[config.mk]
export PLATFORM = asap7
export DESIGN_NAME = axi4_lite_conv_master
export DESIGN_NICKNAME = d
export VERILOG_FILES = /design/src/rtl/axi4_lite_conv_master.sv
export SDC_FILE = /design/constraint.sdc
export NUM_CORES = 1
export LEC_CHECK = 0
export ABC_AREA = 1
export BUFFER_PORTS_ARGS = -buffer_cell BUFx2_ASAP7_75t_R
export CORE_MARGIN = 1
export CORE_UTILIZATION = 57
export CORNER = BC
export CTS_CLUSTER_SIZE = 30
export DETAILED_ROUTE_END_ITERATION = 6
export GPL_ROUTABILITY_DRIVEN = 0
export GPL_TIMING_DRIVEN = 0
export PLACE_DENSITY_LB_ADDON = 0.3
export SETUP_SLACK_MARGIN = 30.0
export SYNTH_ARGS = -nofsm -noshare
export SYNTH_HDL_FRONTEND = slang
export SYNTH_SLANG_ARGS = --single-unit
export TNS_END_PERCENT = 10
[constraint.sdc]
# times in ps, capacitances in fF
create_clock -name clk -period 500 [get_ports clk]
set_input_delay 25 -clock clk [delete_from_list [all_inputs] [get_ports clk]]
set_output_delay 25 -clock clk [all_outputs]
set_load 2 [all_outputs]
[src/rtl/axi4_lite_conv_master.sv]
// AXI4-Lite initiator that loads kernel/world, starts the convolution,
// polls for completion and streams the results back out.
module axi4_lite_conv_master #(
  parameter int          SIZE        = 3,
  parameter logic [31:0] KERNEL_BASE = 32'h0000_0000,
  parameter logic [31:0] WORLD_BASE  = 32'h0000_1000,
  parameter logic [31:0] CTRL_ADDR   = 32'h0000_2000,
  parameter logic [31:0] STATUS_ADDR = 32'h0000_2004,
  parameter logic [31:0] RESULT_BASE = 32'h0000_3000,
  parameter int          POLL_LIMIT  = 1024
) (
  input  logic        clk,
  input  logic        reset,
  input  logic        start,
  output logic        busy,
  output logic        done,
  output logic        error,
  input  logic [31:0] src_data,
  input  logic        src_valid,
  output logic        src_ready,
  output logic [31:0] res_data,
  output logic        res_valid,
  input  logic        res_ready,
  output logic [31:0] m_axi_awaddr,
  output logic        m_axi_awvalid,
  input  logic        m_axi_awready,
  output logic [31:0] m_axi_wdata,
  output logic [3:0]  m_axi_wstrb,
  output logic        m_axi_wvalid,
  input  logic        m_axi_wready,
  input  logic [1:0]  m_axi_bresp,
  input  logic        m_axi_bvalid,
  output logic        m_axi_bready,
  output logic [31:0] m_axi_araddr,
  output logic        m_axi_arvalid,
  input  logic        m_axi_arready,
  input  logic [31:0] m_axi_rdata,
  input  logic [1:0]  m_axi_rresp,
  input  logic        m_axi_rvalid,
  output logic        m_axi_rready
);

  localparam int N  = SIZE * SIZE;
  localparam int IW = $clog2(N + 1);
  localparam int PW = $clog2(POLL_LIMIT + 1);
  localparam logic [IW-1:0] LAST = IW'(N - 1);
  localparam logic [PW-1:0] PLIM = PW'(POLL_LIMIT);

  localparam logic [3:0] S_IDLE    = 4'd0;
  localparam logic [3:0] S_FETCH   = 4'd1;
  localparam logic [3:0] S_WRITE   = 4'd2;
  localparam logic [3:0] S_WRESP   = 4'd3;
  localparam logic [3:0] S_POLL_AR = 4'd4;
  localparam logic [3:0] S_POLL_R  = 4'd5;
  localparam logic [3:0] S_RES_AR  = 4'd6;
  localparam logic [3:0] S_RES_R   = 4'd7;
  localparam logic [3:0] S_RES_OUT = 4'd8;

  localparam logic [1:0] P_KERN  = 2'd0;
  localparam logic [1:0] P_WORLD = 2'd1;
  localparam logic [1:0] P_CTRL  = 2'd2;

  logic [3:0]    state_q, state_d;
  logic [1:0]    phase_q, phase_d;
  logic [IW-1:0] idx_q, idx_d, idx_inc;
  logic [PW-1:0] poll_q, poll_d, poll_inc;
  logic [31:0]   awaddr_q, awaddr_d;
  logic [31:0]   wdata_q, wdata_d;
  logic [31:0]   araddr_q, araddr_d;
  logic [31:0]   res_q, res_d;
  logic          awvalid_q, awvalid_d;
  logic          wvalid_q, wvalid_d;
  logic          arvalid_q, arvalid_d;
  logic          error_q, error_d;
  logic          done_q, done_d;
  logic          aw_ok, w_ok;

  assign idx_inc  = idx_q + 1'b1;
  assign poll_inc = poll_q + 1'b1;
  // A channel is finished once its valid has dropped or is being accepted now.
  assign aw_ok    = !awvalid_q || m_axi_awready;
  assign w_ok     = !wvalid_q || m_axi_wready;

  assign busy          = (state_q != S_IDLE);
  assign done          = done_q;
  assign error         = error_q;
  assign src_ready     = (state_q == S_FETCH);
  assign res_data      = res_q;
  assign res_valid     = (state_q == S_RES_OUT);
  assign m_axi_awaddr  = awaddr_q;
  assign m_axi_awvalid = awvalid_q;
  assign m_axi_wdata   = wdata_q;
  assign m_axi_wstrb   = 4'hF;
  assign m_axi_wvalid  = wvalid_q;
  assign m_axi_bready  = (state_q == S_WRESP);
  assign m_axi_araddr  = araddr_q;
  assign m_axi_arvalid = arvalid_q;
  assign m_axi_rready  = (state_q == S_POLL_R) || (state_q == S_RES_R);

  // Next-state and datapath decode for the whole load/run/read sequence.
  always_comb begin
    state_d   = state_q;
    phase_d   = phase_q;
    idx_d     = idx_q;
    poll_d    = poll_q;
    awaddr_d  = awaddr_q;
    wdata_d   = wdata_q;
    araddr_d  = araddr_q;
    res_d     = res_q;
    awvalid_d = awvalid_q;
    wvalid_d  = wvalid_q;
    arvalid_d = arvalid_q;
    error_d   = error_q;
    done_d    = 1'b0;
    case (state_q)
      S_IDLE: begin
        if (start) begin
          phase_d = P_KERN;
          idx_d   = '0;
          poll_d  = '0;
          error_d = 1'b0;
          state_d = S_FETCH;
        end
      end
      S_FETCH: begin
        if (src_valid) begin
          wdata_d   = src_data;
          awaddr_d  = ((phase_q == P_KERN) ? KERNEL_BASE : WORLD_BASE)
                      + (32'(idx_q) << 2);
          awvalid_d = 1'b1;
          wvalid_d  = 1'b1;
          state_d   = S_WRITE;
        end
      end
      S_WRITE: begin
        if (awvalid_q && m_axi_awready) awvalid_d = 1'b0;
        if (wvalid_q && m_axi_wready) wvalid_d = 1'b0;
        if (aw_ok && w_ok) state_d = S_WRESP;
      end
      S_WRESP: begin
        if (m_axi_bvalid) begin
          if (m_axi_bresp != 2'b00) error_d = 1'b1;
          if (phase_q == P_CTRL) begin
            araddr_d  = STATUS_ADDR;
            arvalid_d = 1'b1;
            poll_d    = '0;
            state_d   = S_POLL_AR;
          end else if (idx_q < LAST) begin
            idx_d   = idx_inc;
            state_d = S_FETCH;
          end else if (phase_q == P_KERN) begin
            idx_d   = '0;
            phase_d = P_WORLD;
            state_d = S_FETCH;
          end else begin
            idx_d     = '0;
            phase_d   = P_CTRL;
            awaddr_d  = CTRL_ADDR;
            wdata_d   = 32'd1;
            awvalid_d = 1'b1;
            wvalid_d  = 1'b1;
            state_d   = S_WRITE;
          end
        end
      end
      S_POLL_AR: begin
        if (m_axi_arready) begin
          arvalid_d = 1'b0;
          state_d   = S_POLL_R;
        end
      end
      S_POLL_R: begin
        if (m_axi_rvalid) begin
          poll_d = poll_inc;
          if (m_axi_rdata[0]) begin
            idx_d     = '0;
            araddr_d  = RESULT_BASE;
            arvalid_d = 1'b1;
            state_d   = S_RES_AR;
          end else if (poll_inc == PLIM) begin
            error_d = 1'b1;
            state_d = S_IDLE;
          end else begin
            arvalid_d = 1'b1;
            state_d   = S_POLL_AR;
          end
        end
      end
      S_RES_AR: begin
        if (m_axi_arready) begin
          arvalid_d = 1'b0;
          state_d   = S_RES_R;
        end
      end
      S_RES_R: begin
        if (m_axi_rvalid) begin
          res_d = m_axi_rdata;
          if (m_axi_rresp != 2'b00) error_d = 1'b1;
          state_d = S_RES_OUT;
        end
      end
      S_RES_OUT: begin
        if (res_ready) begin
          if (idx_q < LAST) begin
            idx_d     = idx_inc;
            araddr_d  = RESULT_BASE + (32'(idx_inc) << 2);
            arvalid_d = 1'b1;
            state_d   = S_RES_AR;
          end else begin
            done_d  = 1'b1;
            state_d = S_IDLE;
          end
        end
      end
      default: state_d = S_IDLE;
    endcase
  end

  // State registers; reset abandons any in-flight transaction.
  always_ff @(posedge clk) begin
    if (reset) begin
      state_q   <= S_IDLE;
      phase_q   <= P_KERN;
      idx_q     <= '0;
      poll_q    <= '0;
      awaddr_q  <= '0;
      wdata_q   <= '0;
      araddr_q  <= '0;
      res_q     <= '0;
      awvalid_q <= 1'b0;
      wvalid_q  <= 1'b0;
      arvalid_q <= 1'b0;
      error_q   <= 1'b0;
      done_q    <= 1'b0;
    end else begin
      state_q   <= state_d;
      phase_q   <= phase_d;
      idx_q     <= idx_d;
      poll_q    <= poll_d;
      awaddr_q  <= awaddr_d;
      wdata_q   <= wdata_d;
      araddr_q  <= araddr_d;
      res_q     <= res_d;
      awvalid_q <= awvalid_d;
      wvalid_q  <= wvalid_d;
      arvalid_q <= arvalid_d;
      error_q   <= error_d;
      done_q    <= done_d;
    end
  end

endmodule

==> flow_summary.json, run 1 <==
{
  "ir_drop_mv": 3.84,
  "fmax_mhz": 3930,
  "drt-initial-drc-count": 121,
  "setup_violations": 0,
  "cap_violations": 0,
  "status": "complete, no violations",
  "grt_max_degree": 17,
  "final.period_utilization_pct": 50.9,
  "pre_cts_ws_ps": 257,
  "syn_to_final_growth_pct": 32.5,
  "clockRootBuffer": "BUFx4",
  "clk_latency_ps": 50,
  "slowest_delay_ps": 57,
  "end_kind": "register",
  "worstSetupPathType": "register to register",
  "final.setup_skew_ps": 3.79,
  "coreArea_sq_um": 148,
  "row_count": 45,
  "viasPerCell": 5.89,
  "dieArea_sq_um": 204,
  "firstDrtPassIters": 4,
  "hold_path_class": "input pin to register",
  "wl_per_cell_um": 1.65,
  "antenna_left": 0,
  "clock_sinks": 102,
  "synthSimpleGateAreaFrac_pct": 26.8,
  "fp.dieH_um": 14.3,
  "cp_slowest_cell": "DFFHQNx1",
  "io_buffers": 162,
  "slew_headroom_pct": 80.8,
  "period_minus_slack_ps": 254,
  "finalMaxSlewViolations": 0,
  "drc": 0,
  "routed_wl_um": 1900,
  "syn_area_sq_um": 85.9,
  "cts_tree": "built",
  "critPathArrivalTime_ps": 292,
  "hpwl_um": 1350,
  "synth.area.top_cells": "DFFHQNx1 (35%), NAND2x1 (8.5%), AOI21x1 (8.4%), OA21x2 (8.3%), BUFx2 (6.4%)",
  "path_max_fanout": 10,
  "grt_pass1_vias": 6459,
  "worstMarginPinSlew_ps": 61.6,
  "post-cts-setup-buffer-count": 0,
  "start_util_pct": 58.0,
  "fin_nets": 1132,
  "synth-compound-area-share_pct": 21.7,
  "grt_first_pass_wirelength_um": 2990,
  "crit_chain": "NAND2x2 -> NOR3x1 -> AOI21x1 -> NAND2x2 -> NOR2x2 -> BUFx6f -> BUFx12f -> NAND2x2 -> AOI21x1",
  "start_kind": "register",
  "clkSlewWorstSetupHoldPaths_ps": 23,
  "postCtsHoldBufs": 109,
  "yosysWarnings": 1,
  "cpMostUsedCell": "NAND2x2",
  "grtUsageTotal_pct": 11.1,
  "postSynthAreaPerCell_sq_um": 0.122,
  "r2r_cells": 9,
  "synth_comb_area_leader": "simple AND/OR/NAND/NOR gates",
  "p_leak_nw": 75.0,
  "synth_top_flop_cell": "DFFHQNx1",
  "synth_cell_types": 37,
  "grt.overflow.total": 0,
  "setup-tns-final_ps": 0,
  "power_density_mw_per_mm2": 11500,
  "ys_seq_area_share_pct": 34.6,
  "synth_top_area_share_pct": 34.6,
  "syn_inst": 702,
  "drive_above_1_share_pct": 50.0,
  "async_reset_ff_share_pct": 0,
  "fp.dieW_um": 14.3,
  "numCtsBuffers": 9,
  "synth_top_cell_by_area": "DFFHQNx1",
  "num_antenna_cells": 0,
  "clk_path_buf_depth": 2,
  "route.vias.total": 6762,
  "hold_viol_final": 0,
  "synthTopCellsByCount": "INVx1 (117), DFFHQNx1 (102), NAND2x1 (84), BUFx2 (75), OA21x2 (70)",
  "synth-seq-cells": 102,
  "ios": 220,
  "synthAdderAreaFrac_pct": 0,
  "synth_xor_area_share_pct": 1.87,
  "final.setup.worst_slack_ps": 246,
  "cts_max_level": 3,
  "holdPathStages": 4,
  "ctsResizeCount": 0,
  "required_ps": 537,
  "yosysMostFrequentCell": "INVx1",
  "rsz0062_at_grt": "false"
}
## state kept, by name, summed over array words and instances, names as in the netlist
| name | cells |
|---|---|
| m_axi_arvalid | 1 |
| state_q | 4 |
| m_axi_araddr | 6 |
| res_data | 32 |
| m_axi_wvalid | 1 |
| error | 1 |
| done | 1 |
| poll_q | 11 |
| m_axi_awaddr | 6 |
| phase_q | 2 |
| idx_q | 4 |
| m_axi_wdata | 32 |
| m_axi_awvalid | 1 |
## area by class of cell
cell class                      instances  area [sq um]
Buffer                                 84          7.01
Clock buffer                           13          1.74
Clock inverter                          3         0.262
Fill cell                             746          34.4
Inverter                              125          5.82
Multi-Input combinational cell        389          43.3
Sequential cell                       102          29.7
Tap cell                               90          2.62
Tie cell                               56          2.45
Timing Repair Buffer                  287          20.9
## cell families (layout without fill, tap and decap cells)
group,count (synthesis),after routing
xor gates and xnor gates,10,10
buffers and inverters,209,512
other,2,56
and+or+nand+nor,209,209
DFF,102,102
AOI/OAI and AO/OA,170,170
## worst max-delay path, delay by kind of cell, from the launching register on
family,cells,cell delay [ps]
AO/OA/AOI/OAI,2,36
buffers and inverters,2,39
flip-flops,1,57
AND/OR/NAND/NOR,5,98
## where the power goes
| part | total [mW] | leakage (nW) | switching (mW) | internal, mW |
|---|---|---|---|---|
| logic | 0.708 | 56.6 | 0.455 | 0.253 |
| clock network | 0.201 | 1.65 | 0.108 | 0.0925 |
| registers | 0.401 | 16.8 | 0.0199 | 0.381 |
## final timing paths
check	start	to	slack (ps)
worst min register to register	m_axi_araddr[12]	m_axi_araddr[12]	36
worst max register to register	state_q[2]	m_axi_wdata[9]	246
worst max-delay path	state_q[2]	m_axi_wdata[9]	246
worst min-delay path	src_data[3]	m_axi_wdata[3]	1
## layer usage
metal	global-route usage (%)	wire length, um	up-vias
M1	-	-	2754
M2	24.2	702	3455
M3	22.3	935	385
M4	2.37	131	166
M5	5.50	129	2
M6	0	0	0
M7	0	0	-
## per-stage QoR
step	area [sq um]	hold slack, ps	util [%]	instances	power, mW
CTS	113	0.00529	76.0	1133	1.30
detailed placement	103	36.4	69.3	1008	1.10
global placement	103	36.2	69.3	1008	1.09
global route	114	-0.528	76.8	1149	1.35
finish	114	1.31	76.8	1149	1.31
floorplan	88.3	25.0	-	756	0.991
## placed cells by master, fill, tap and decap left out, drive strengths merged, types with 4 or more instances in the layout
master / instances
AO21: 16
NAND2: 118
TIEHI: 4
OAI21: 14
AOI21: 62
OA21: 70
AND2: 4
BUF: 384
NOR3: 6
INV: 128
NOR2: 56
XOR2: 9
NAND3: 18
DFFHQN: 102
TIELO: 52
No activity file was read; power rests on OpenSTA's default activity.
==> run 2, diff against run 1 <==
Settings changed: CORE_UTILIZATION 57 to 53.
Clock period 500 ps to 250 ps, I/O delays scaled along.
==> run 2 against run 1 <==
Global-route usage up 0.70 points. Routed wire length is 13% higher. Die area grew 6.5%. Largest cell class unchanged.
==> flow_summary.json, run 2 (synthesis results as in run 1) <==
{
  "fmax_mhz": 4460,
  "r2r_cells": 11,
  "row_count": 46,
  "final.period_utilization_pct": 89.8,
  "final.setup_skew_ps": 3.53,
  "drive_above_1_share_pct": 54.9,
  "status": "complete, no violations",
  "p_leak_nw": 82.7,
  "slew_headroom_pct": 81.0,
  "critPathTopFamily": "simple AND/OR/NAND/NOR gates",
  "io_buffers": 162,
  "r2r-end": "m_axi_araddr[4]",
  "power_density_mw_per_mm2": 23100,
  "holdPathStages": 6,
  "viasPerCell": 5.82,
  "hpwl_um": 1350,
  "hold_path_class": "input pin to register",
  "clk_latency_ps": 50,
  "route.vias.total": 7310,
  "final_common_cell": "BUFx2",
  "firstDrtPassIters": 4,
  "critPathArrivalTime_ps": 266,
  "dpl-instance-area_sq_um": 103,
  "cts_tree": "built",
  "hold_viol_final": 0,
  "period_minus_slack_ps": 224,
  "cp_slowest_cell": "DFFHQNx2",
  "clockRootBuffer": "BUFx4",
  "clkSlewWorstSetupHoldPaths_ps": 23,
  "end_kind": "register",
  "dieArea_sq_um": 217,
  "ios": 220,
  "setup_violations": 0,
  "rsz0062_at_grt": "true",
  "grtUsageTotal_pct": 11.8,
  "start_kind": "register",
  "clock_sinks": 102,
  "cap_violations": 0,
  "clk_path_buf_depth": 2,
  "drc": 0,
  "path_max_fanout": 10,
  "r2r_setup_slack_ps": 26,
  "required_ps": 292,
  "coreArea_sq_um": 158,
  "num_antenna_cells": 0,
  "grt_pass1_vias": 7086,
  "routed_wl_um": 2140,
  "drt-initial-drc-count": 95,
  "worstReg2RegStart": "state_q[3]",
  "min_from": "m_axi_rvalid",
  "syn_to_final_growth_pct": 42.8,
  "numCtsBuffers": 9,
  "wl_per_cell_um": 1.70,
  "finalMaxSlewViolations": 0,
  "grt_max_degree": 16,
  "ir_drop_mv": 7.36,
  "grt.overflow.total": 0,
  "mostFrequentLayoutCells": "BUFx2 (437), INVx1 (115), DFFHQNx1 (100)",
  "worstMarginPinSlew_ps": 60.8,
  "slowest_delay_ps": 56,
  "grt_first_pass_wirelength_um": 3260,
  "post-route-cell-area_sq_um": 123,
  "fp.dieW_um": 14.7,
  "fin_nets": 1236,
  "crit_chain": "NAND2x2 -> INVx5 -> BUFx6f -> NAND3x2 -> NAND2x2 -> BUFx3 -> NOR2x1 -> NAND2x1 -> BUFx6f -> AO21x1 -> NOR2x1",
  "cts_max_level": 3,
  "worstSetupPathType": "register to register",
  "path_buf_inv": 4,
  "antenna_left": 0,
  "holdPathEnd": "error",
  "start_util_pct": 54.5,
  "setup-tns-final_ps": 0,
  "fp.dieH_um": 14.7
}
run 2: layout make-up:
| class | count | area, sq um |
|---|---|---|
| multi-input cells | 389 | 43.4 |
| flip-flops and latches | 102 | 29.8 |
| repair buffers | 391 | 29.6 |
| well taps | 92 | 2.68 |
| fillers | 742 | 34.9 |
| clock inverters | 1 | 0.0729 |
| clock buffers | 15 | 1.90 |
| inverters | 125 | 5.86 |
| plain buffers | 84 | 7.01 |
| tie cells | 56 | 2.45 |
run 2: worst max path at each step:
stage / startpoint / end / slack [ps] / cells past startpoint
after CTS: state_q[1] / m_axi_araddr[4] / 28 / 10
after detailed placement: state_q[3] / poll_q[0] / 8 / 10
after global routing: state_q[3] / poll_q[7] / 19 / 9
after floorplan: state_q[2] / poll_q[0] / 28 / 10
final: state_q[3] / m_axi_araddr[4] / 26 / 11
after global placement: state_q[3] / poll_q[0] / 9 / 10
run 2: metal layers:
layer  GRT usage, %  part of all wire [%]  vias up  wire [um]
M4             3.11                   9.3      171        198
M7                0                     0        -          0
M6                0                     0        0          0
M5             5.54                   7.6        0        163
M1                -                     -     2962          -
M3             25.6                    50      452       1070
M2             23.3                    33     3725        704
run 2: metrics by stage:
stage	hold slack, ps	util [%]	setup WS (ps)	cells	power [mW]
finish	3.63	77.9	25.6	1255	2.83
floorplan	12.5	-	28.2	756	1.98
global route	1.75	77.9	19.0	1255	2.91
CTS	2.32	76.7	27.7	1240	2.73
global placement	28.5	65.2	9.11	1010	2.19
detailed placement	28.7	65.2	8.45	1010	2.19
run 2: what timing repair did:
action / CTS / global route
hold endpoints to repair: 70 / 0
pin swaps: 6 / 17
gates resized for setup: 5 / 7
setup endpoints to repair: 48 / 67
hold buffers: 199 / 0
gates cloned: 2 / 0
setup buffers: 13 / 15
run 2: power breakdown:
part	internal, mW	total (mW)	switching, mW	leakage (nW)
Clock	0.185	0.392	0.207	1.58
Sequential	0.762	0.801	0.0381	16.9
Combinational	0.671	1.64	0.969	64.2
run 2: worst min-delay path, stage by stage:
cell and delay, ps:
BUFx2 12, AOI21x1 9, NOR2x1 9, NAND3x1 8, OAI21x1 9, AOI21x1 7
==> run 3, diff against run 2 <==
Settings changed: CORE_UTILIZATION 53 to 45.
==> run 3 against run 2 <==
Die area up 15%. Critical path depth unchanged. Sequential power barely moved. Flip-flop and latch count is the same. First-iteration DRC count is 42% lower. Worst setup slack gained 5.8 ps. Maximum frequency up 2.7%. Clock skew rose by 0.89 ps. Largest power group unchanged. Final area is 0.56% lower. Clock-buffer cell count decreased by 4. Global-route usage fell by 1.9 points. Via count is 4.5% lower.
==> flow_summary.json, run 3 (synthesis results as in run 1) <==
{
  "clkPwrFrac_pct": 13.5,
  "wl_per_cell_um": 1.61,
  "hold_path_class": "input pin to register",
  "p_comb_share_pct": 57.4,
  "slowest_delay_ps": 52,
  "clk_latency_ps": 51,
  "p_switching_mw": 1.20,
  "num-fill-cells": 955,
  "routed_wl_um": 2020,
  "cp_slowest_cell": "DFFHQNx2",
  "clk_path_buf_depth": 2,
  "clockRootBuffer": "BUFx4",
  "highest_layer": "M5",
  "start_kind": "register",
  "ir_drop_mv": 7.72,
  "route.m4.wl_um": 173,
  "seq_power_share_pct": 29.1,
  "io_buffers": 162,
  "syn_to_final_growth_pct": 42.0,
  "critPathTopFamily": "simple AND/OR/NAND/NOR gates",
  "final_util_pct": 65.7,
  "critPathArrivalTime_ps": 256,
  "cts_tree": "built",
  "hpwl_um": 1390,
  "hold_viol_final": 0,
  "fmax_mhz": 4570,
  "path_max_fanout": 6,
  "wl_m3_um": 989,
  "fp.dieH_um": 15.8,
  "route.vias.total": 6980,
  "start_util_pct": 46.2,
  "p_leak_nw": 81.7,
  "worstMarginPinSlew_ps": 60.7,
  "fin_nets": 1232,
  "mostFrequentLayoutCells": "BUFx2 (437), INVx1 (116), DFFHQNx1 (100)",
  "path_buf_inv": 4,
  "end_kind": "register",
  "numCtsBuffers": 9,
  "row_count": 50,
  "cpMostUsedCell": "NAND2x2",
  "finalMaxSlewViolations": 0,
  "drc": 0,
  "grt_first_pass_wirelength_um": 3190,
  "num_antenna_cells": 0,
  "grt_pass1_vias": 7061,
  "grt_max_degree": 17,
  "worstSetupPathType": "register to register",
  "power_density_mw_per_mm2": 22500,
  "rsz0062_at_grt": "true",
  "grt.overflow.total": 0,
  "status": "complete, no violations",
  "fp.dieW_um": 15.8,
  "final.period_utilization_pct": 87.4,
  "setup_violations": 0,
  "drt-initial-drc-count": 55,
  "final_common_cell": "BUFx2",
  "required_ps": 288,
  "grtUsageTotal_pct": 9.97,
  "clock_sinks": 102,
  "dieArea_sq_um": 250,
  "setup-tns-final_ps": 0,
  "m2_length_um": 683,
  "crit_chain": "NAND2x2 -> BUFx6f -> INVx5 -> NAND2x2 -> NAND2x2 -> INVx2 -> AOI21x1 -> NAND2x2 -> BUFx3 -> NAND2x1 -> AOI21x1",
  "firstDrtPassIters": 3,
  "antenna_left": 0,
  "p_int_mw": 1.55,
  "multi_input_area_sq_um": 43.3,
  "swShare_pct": 43.7,
  "period_minus_slack_ps": 219,
  "clkSlewWorstSetupHoldPaths_ps": 22,
  "viasPerCell": 5.55,
  "coreArea_sq_um": 186,
  "cts_max_level": 3,
  "seqCellArea_sq_um": 29.8,
  "ios": 220,
  "cap_violations": 0,
  "final.setup_skew_ps": 4.42,
  "drive_above_1_share_pct": 54.7,
  "slew_headroom_pct": 81.0
}
-- run 3: cell count changes in the layout (fill, tap and decap cells not counted), sizes merged --
cell | before | now
BUF | 490 | 482
CKINVDC | 0 | 1
INV | 126 | 128
-- run 3: timing repair --
action / in CTS / in global routing
pin swaps: 4 / 8
setup buffers: 15 / 11
endpoints found under the hold margin: 70 / 0
hold buffers: 199 / 0
resized for setup: 2 / 1
setup endpoints to repair: 48 / 53
gates cloned: 0 / 0
-- run 3: power by group through the flow --
stage | logic [mW] | registers, mW | clock network (mW)
2_1_floorplan | 1.16 | 0.825 | 0
3_3_place_gp | 1.37 | 0.828 | 0
3_5_place_dp | 1.37 | 0.829 | 0
4_1_cts | 1.53 | 0.800 | 0.378
5_1_grt | 1.64 | 0.804 | 0.393
6_report | 1.58 | 0.800 | 0.371
-- run 3: worst paths after layout --
kind / slack, ps / depth (start not counted) / to / from
worst max-delay path: 31 / 11 / poll_q[7] / state_q[2]
worst min-delay path: 3 / 6 / error / m_axi_rvalid
worst max register to register: 31 / 11 / poll_q[7] / state_q[2]
worst min register to register: 36 / 1 / m_axi_arvalid / m_axi_arvalid
-- run 3: routing by layer --
| metal | global-route usage [%] | vias to the layer above |
|---|---|---|
| M1 | - | 2954 |
| M2 | 19.8 | 3494 |
| M3 | 20.8 | 369 |
| M4 | 2.85 | 163 |
| M5 | 5.09 | 0 |
| M6 | 0 | 0 |
| M7 | 0 | - |
-- run 3: final cells by class --
type,instances,share of cell area (%)
multi-input combinational,389,35.5
tie,56,2.01
sequential,102,24.4
clock inverter,4,0.442
clock buffer,11,1.17
buffer,84,5.75
timing repair buffer,387,23.6
tap,100,2.39
inverter,125,4.78
-- run 3: worst register-to-register path, stage delays in order, from the launching register on --
cell      delay [ps]
DFFHQNx2          52
NAND2x2           19
BUFx6f            16
INVx5              8
NAND2x2           14
NAND2x2           10
INVx2              7
AOI21x1           15
NAND2x2           27
BUFx3             22
NAND2x1            8
AOI21x1            8
-- run 3: metrics by stage --
stage	hold slack (ps)	setup WS (ps)	cell area, sq um	cells	total power [mW]
2_1_floorplan	12.5	28.2	88.3	756	1.98
3_3_place_gp	28.6	7.73	103	1018	2.20
3_5_place_dp	28.8	7.24	103	1018	2.20
4_1_cts	0.857	28.5	121	1247	2.70
5_1_grt	1.55	25.4	122	1258	2.83
6_report	2.56	31.4	122	1258	2.75
